[src/rtl/deck_memory.sv]
// deck_memory: 52-entry card store with rebuild FSM and unused-card count.
// Serves combinational reads and used-flag writes from card_draw.
module deck_memory #(
    parameter int NUM_CARDS = 52,
    parameter int NUM_RANKS = 13
) (
    input  logic       clk,
    input  logic       rst,
    input  logic [5:0] deck_addr,
    input  logic       deck_read_en,
    input  logic       deck_write_en,
    input  logic [6:0] deck_write_data,
    output logic [6:0] deck_read_data,
    input  logic       collect_req,
    output logic       deck_ready,
    output logic [5:0] cards_left,
    output logic       deck_empty
);
    typedef enum logic {S_INIT, S_READY} state_t;

    localparam logic [5:0] LAST_IDX  = 6'(NUM_CARDS - 1);
    localparam logic [5:0] FULL      = 6'(NUM_CARDS);
    localparam logic [3:0] TOP_RANK  = 4'(NUM_RANKS);
    localparam logic [6:0] USED_WORD = 7'h10;

    state_t     r_state;
    state_t     w_next;
    logic [5:0] r_idx;
    logic [1:0] r_suit;
    logic [3:0] r_rank;
    logic [5:0] r_cards_left;
    logic [6:0] r_mem [NUM_CARDS];

    logic       w_addr_ok;
    logic [5:0] w_ram_addr;
    logic [6:0] w_cur_word;
    logic       w_build_we;
    logic       w_ext_we;
    logic       w_restart;
    logic       w_old_used;
    logic       w_new_used;
    logic       w_unused;

    // Reads are always live, so the read qualifier carries no function.
    assign w_unused   = deck_read_en;
    assign w_addr_ok  = deck_addr < FULL;
    assign w_ram_addr = w_addr_ok ? deck_addr : 6'd0;
    assign w_cur_word = r_mem[w_ram_addr];
    assign w_old_used = w_cur_word[4];
    assign w_new_used = deck_write_data[4];
    assign w_restart  = (r_state == S_READY) && collect_req;

    always_comb begin
        w_next     = r_state;
        w_build_we = 1'b0;
        w_ext_we   = 1'b0;
        unique case (r_state)
            S_INIT: begin
                w_build_we = 1'b1;
                if (r_idx == LAST_IDX)
                    w_next = S_READY;
            end
            S_READY: begin
                if (collect_req)
                    w_next = S_INIT;
                else
                    w_ext_we = deck_write_en && w_addr_ok;
            end
        endcase
    end

    always_ff @(posedge clk) begin
        if (rst)
            r_state <= S_INIT;
        else
            r_state <= w_next;
    end

    // Suit and rank step alongside idx so no divider is needed.
    always_ff @(posedge clk) begin
        if (rst || w_restart || (w_build_we && r_idx == LAST_IDX)) begin
            r_idx  <= 6'd0;
            r_suit <= 2'd0;
            r_rank <= 4'd1;
        end else if (w_build_we) begin
            r_idx <= r_idx + 6'd1;
            if (r_rank == TOP_RANK) begin
                r_rank <= 4'd1;
                r_suit <= r_suit + 2'd1;
            end else begin
                r_rank <= r_rank + 4'd1;
            end
        end
    end

    always_ff @(posedge clk) begin
        if (!rst) begin
            if (w_build_we)
                r_mem[r_idx] <= {r_suit, 1'b0, r_rank};
            else if (w_ext_we)
                r_mem[w_ram_addr] <= deck_write_data;
        end
    end

    always_ff @(posedge clk) begin
        if (rst || w_restart) begin
            r_cards_left <= 6'd0;
        end else if (w_build_we) begin
            r_cards_left <= (r_idx == LAST_IDX) ? FULL : 6'd0;
        end else if (w_ext_we) begin
            if (!w_old_used && w_new_used && r_cards_left != 6'd0)
                r_cards_left <= r_cards_left - 6'd1;
            else if (w_old_used && !w_new_used && r_cards_left != FULL)
                r_cards_left <= r_cards_left + 6'd1;
        end
    end

    assign deck_ready     = (r_state == S_READY);
    assign cards_left     = r_cards_left;
    assign deck_empty     = deck_ready && (r_cards_left == 6'd0);
    assign deck_read_data = (deck_ready && w_addr_ok) ? w_cur_word : USED_WORD;
endmodule

[config.mk]
export PLATFORM = ihp-sg13g2
export DESIGN_NAME = deck_memory
export DESIGN_NICKNAME = d
export VERILOG_FILES = /design/src/rtl/deck_memory.sv
export SDC_FILE = /design/constraint.sdc
export NUM_CORES = 1
export LEC_CHECK = 0
export BUFFER_PORTS_ARGS = -buffer_cell sg13g2_buf_1
export CORE_ASPECT_RATIO = 0.8
export CORE_MARGIN = 20
export CORE_UTILIZATION = 44
export DETAILED_ROUTE_END_ITERATION = 12
export PLACE_DENSITY = 0.6
export REMOVE_ABC_BUFFERS = 1
export SLEW_MARGIN = 10
export SYNTH_ARGS = -nofsm -noshare
export SYNTH_HDL_FRONTEND = slang
export SYNTH_SLANG_ARGS = --single-unit
[constraint.sdc]
create_clock -name clk -period 4.2 [get_ports clk]
set_input_delay 0.42 -clock clk [delete_from_list [all_inputs] [get_ports clk]]
set_output_delay 0.42 -clock clk [all_outputs]
set_load 0.01 [all_outputs]
# Yosys cells after proc, flatten, opt, wreduce, memory -nomap -nowiden
# Memory sizes are Yosys's and may differ from the RTL's.
# Index checks and enable logic that the tools add are counted.
dict set report classes {
  addsub 5
  order_cmp 1
  eq_ne 5
  mux 23
  n_bitwise 1
  reduce_logical 18
}
# cell n
set op_table {}
lappend op_table {{$mux W6} 7}
lappend op_table {{$mux W7} 2}
lappend op_table {{$add A6 B1 Y6 const B} 2}
lappend op_table {{$mux W1} 12}
lappend op_table {{$logic_and A1 B1 Y1} 9}
lappend op_table {{$reduce_or A7 Y1} 1}
lappend op_table {{$eq A6 B6 Y1 const B} 1}
lappend op_table {{$logic_not A6 Y1} 1}
lappend op_table {{$lt A6 B6 Y1 const B} 1}
lappend op_table {{$ne A6 B6 Y1 const B} 1}
lappend op_table {{$reduce_bool A6 Y1} 1}
lappend op_table {{$sub A6 B1 Y6 const B} 1}
lappend op_table {{$add A4 B1 Y4 const B} 1}
lappend op_table {{$eq A4 B4 Y1 const B} 1}
lappend op_table {{$mux W4} 1}
lappend op_table {{$reduce_and A2 Y1} 2}
lappend op_table {{$ne A3 B1 Y1 const B} 1}
lappend op_table {{$add A2 B1 Y2 const B} 1}
lappend op_table {{$logic_not A1 Y1} 2}
lappend op_table {{$logic_or A1 B1 Y1} 2}
lappend op_table {{$ne A2 B1 Y1 const B} 1}
lappend op_table {{$pmux W1 S2} 1}
lappend op_table {{$not A1 Y1} 1}
dict set report totals {
  ff_bits 19
  ram_bits 364
  out_inout_bits 15
  wordCells 59
  n_memories 1
}
# memory words width read_ports rd_clocked_by_memory_dff write_ports line
set memory_table {}
lappend memory_table {r_mem 52 7 1 0 1 32} ;# logic [6:0] r_mem [NUM_CARDS];

# Longest topological paths before layout
dict set report logic_depth {
  word_depth 10
  depth_mapped 17
}

# Least setup slack after synthesis
# No wires, ideal clock.
dict set report synth_path {
  kind {input to output}
  start {input port deck_addr[5]}
  end {output port deck_read_data[3]}
  arrival_ns 1.778
  required_time_ns 3.780
  setup_slack_ns 2.002
  path_stages 11
  path_buffers 4
  cell_sequence {buf_16 -> nand2_2 -> buf_8 -> nand2_1 -> buf_4 -> buf_1 -> mux4_1 -> mux4_1 -> mux2_1 -> a221oi_1 -> nor2_1}
}
dict set report synth_between {
  elab_chain_len 4
}
# element line
set synth_rtl {}
lappend synth_rtl {{start: declaration} 9} ;# input logic [5:0] deck_addr,
lappend synth_rtl {{$lt A6 B6 Y1} 46} ;# assign w_addr_ok = deck_addr < FULL;
lappend synth_rtl {{$mux W6} 47} ;# assign w_ram_addr = w_addr_ok ? deck_addr : 6'd0;
lappend synth_rtl {{$mem_v2 Z52 W7} n/a}
lappend synth_rtl {{$mux W7 (*)} 121} ;# assign deck_read_data = (deck_ready && w_addr_ok) ? w_cur_word : USED_WORD;
lappend synth_rtl {{end: declaration} 13} ;# output logic [6:0] deck_read_data,
# Every way passes the cells marked *; elsewhere a longest branch is shown, timed or not.

# Final worst setup path
dict set report layout_path {
  start {input port deck_addr[3]}
  end {output port deck_read_data[0]}
}
# Same word-level chain as after synthesis.

==> qor.txt <==
Status -> completed
Clk slew on worst S/H paths -> 20 ps
Hold depth -> 1
Routed via count -> 13090
First-pass GRT wire length -> 105100 um
CTS Hold Bufs -> 0
Worst-case vdd ir drop -> 0.006545 V
DRC violations left -> 0
Setup Fix Bufs, Post-CTS -> 0
Hold EP -> r_mem[23][1]
Die area -> 106000 um^2
Capturing point of the worst reg2reg path -> r_mem[46][5]
Placed cells -> 2077
Site row count -> 66
PostCTS Resize Cnt -> 0
Antenna violations before repair -> 0
Pins over their fanout limit -> 0
Post-detail-place hpwl -> 53560 um
Clk pwr share -> 35.5%
DR vias/cell -> 6.132
FILL cells -> 4346
Initial Util -> 45.07%
Flops & latches, synth -> 383
Vias in the first global route -> 14090
Most used DFF post-synth -> dfrbpq_1
Number of detailed-route iterations in the first pass -> 4
Flop-to-flop setup slack -> 1840 ps
Syn Inst Count -> 1723
Sequential area share after synthesis -> 52.35%
Share of cells above drive strength 1 -> 4.028%
Clock Tree Root -> buf_16
Final worst-path cycle share -> 80.68%
RSZ-0062 raised after global routing -> no
Largest net degree at the start of global routing -> 9
Shortest period the worst path allows -> 3389 ps
Internal cell power -> 7.193 mW
Worst Path Arrival -> 2970 ps
Critical Path Fanout Max -> 8
Hold Path Origin -> r_mem[23][1]
Reg2Reg Depth -> 7
H-tree depth -> 3
Layout Cells excl Fill -> 2135
Post-synth cell types -> 39
Area grow syn2layout -> 12.70%
Syn Std Cell Area -> 35840 um^2
Net count, final -> 2154
CTS Buf Count -> 57
Critical Path Source Type -> input pin
Clock Skews -> 8.917 ps
Critical Path RT -> 3780 ps
Boundary pin count -> 33
Final Max Tran Viols -> 0
Max Cap Viol -> 0
CP Capture Type -> primary output
Max Buffers Root-to-Sink -> 3
Synthesized area per cell -> 20.80 um^2
Sink Count -> 383
Clk Latency, worst-skew pair -> 290 ps
Setup CP Type -> input pin to primary output
Sw Ratio -> 16.16%
Max-slew headroom -> 75.46%
Worst Tran Pin Value -> 615.3 ps
Power density cells -> 212.5 nW/um^2
Placer Congestion -> 0.4625
CORE AREA -> 79510 um^2
Overall Global Routing Usage -> 8.596%
Switching Power -> 1.386 mW
DIE WIDTH -> 359.1 um
# diodes -> 0
Wirelength per Cell -> 33.17 um
Die height -> 295.3 um
Final TNS setup -> 0 ps
Initial DRC Count -> 555
Routed WL -> 70820 um
Final setup violating endpoints -> 0
IO buf count -> 31
Static Leak -> 2674 nW
Comb pwr share -> 5.5%
Max Fclk -> 0.2951 GHz
FF-to-FF Start -> deck_ready
Register share of total power -> 59.0%
Final hold violation count -> 0
Pwr Total -> 8.582 mW
YS warnings -> 1
ANT nets after route -> 0
Hold Crit Class -> flip-flop to flip-flop
CTS tree -> built
Total grt overflow -> 0
TAP cells -> 0
-- routing by layer --
metal	GRT usage, %	vias to the layer above	wire (um)
Metal5	0	-	13
Metal4	0.07865	2	1669
Metal3	16.36	238	36360
Metal2	18.00	6035	32780
Metal1	-	6817	-
-- cell usage after synthesis, types with 15 or more instances --
library cell	n	area share (%)
a21oi_1	34	0.86
a221oi_1	35	1.4
and2_1	37	0.94
buf_1	87	1.8
buf_2	79	2.0
buf_4	34	1.4
dfrbpq_1	383	52
inv_1	15	0.23
mux2_1	397	20
mux4_1	31	3.3
nand2_1	109	2.2
nand2b_1	34	0.86
nand3_1	48	1.2
nand3b_1	21	0.74
nand4_1	18	0.55
nor2_1	75	1.5
nor2b_1	18	0.46
nor3_1	44	1.1
nor4_1	19	0.58
o21ai_1	99	2.5
or2_1	26	0.66
or3_1	16	0.57
-- placed cells by master (no fill, tap or decap) --
cell / instances
buf_4: 1
a21o_1: 7
nand3_1: 48
nand2_1: 109
nor2_2: 4
inv_4: 1
nor4_1: 19
nand4_1: 18
nand2_2: 5
tiehi: 383
mux4_1: 31
or2_1: 26
inv_1: 16
nor3_1: 44
xor2_1: 3
nand3b_1: 21
a21oi_2: 2
a221oi_1: 35
or3_1: 16
xnor2_1: 4
mux2_1: 397
nor2_1: 75
a21oi_1: 34
dfrbpq_1: 383
buf_2: 7
or4_1: 3
o21ai_1: 99
inv_2: 2
nor3_2: 2
nor2b_2: 5
nor2b_1: 18
and2_1: 37
a22oi_1: 9
nand2b_1: 34
and3_1: 3
buf_1: 176
buf_16: 57
and4_1: 1
-- power groups by stage --
stage | Clock (mW) | Combinational [mW] | Sequential, mW
global route | 3.19 | 0.519 | 5.07
floorplan | 0 | 0.307 | 5.10
detailed placement | 0 | 0.463 | 5.11
CTS | 3.07 | 0.466 | 5.07
global placement | 0 | 0.461 | 5.10
finish | 3.05 | 0.470 | 5.07
-- stage by stage --
step | utilization, % | hold WS (ps) | setup slack, ps | cell area (um^2)
3_3_place_gp | 47.54 | 303.2 | 827.8 | 37800
4_1_cts | 50.79 | 314.4 | 816.5 | 40390
2_1_floorplan | - | 281.2 | 338.1 | 36440
6_report | 50.79 | 313.4 | 811.5 | 40390
3_5_place_dp | 47.54 | 307.4 | 821.7 | 37800
5_1_grt | 50.79 | 319.7 | 654.2 | 40390
-- worst max-delay path, stage by stage --
cell      delay, ps
buf_1           200
buf_2           210
nor2_2          100
o21ai_1         450
buf_1           290
buf_2           200
buf_1           170
o21ai_1         130
mux4_1          270
mux2_1          210
a221oi_1        160
nor2_1           60
buf_1           100
-- registers in the layout, summed over array words and instances, names as in the netlist --
register	count
r_mem	364
r_idx	6
cards_left	6
deck_ready	1
r_rank	4
r_suit	2
-- worst max path at each step --
stage            startpoint  slack [ps]  cells after the start                 to
4_1_cts        deck_addr[3]         820                     12  deck_read_data[0]
3_5_place_dp   deck_addr[3]         820                     12  deck_read_data[0]
3_3_place_gp   deck_addr[3]         830                     12  deck_read_data[0]
5_1_grt        deck_addr[3]         650                     13  deck_read_data[2]
6_report       deck_addr[3]         810                     13  deck_read_data[0]
2_1_floorplan  deck_addr[5]         340                      9  deck_read_data[0]
-- layout make-up --
cell class                      count  area [um^2]  share of cell area [%]
Multi-Input combinational cell   1109        14790                   36.63
Clock inverter                      1        5.443                 0.01348
Timing Repair Buffer              184         1355                   3.356
Clock buffer                       57         2586                   6.402
Inverter                           18        107.1                  0.2651
Sequential cell                   383        18760                   46.46
Tie cell                          383         2780                   6.882
-- logic make-up after synthesis --
family,after synthesis,share of synthesized area [%]
simple gates,488,12.21
mux,428,23.40
flops,383,52.35
buf+inv,230,6.349
compound gates,186,5.386
xor+xnor,7,0.2835
other cells,1,0.02025
Note: power is estimated with default switching activity, not from simulation.
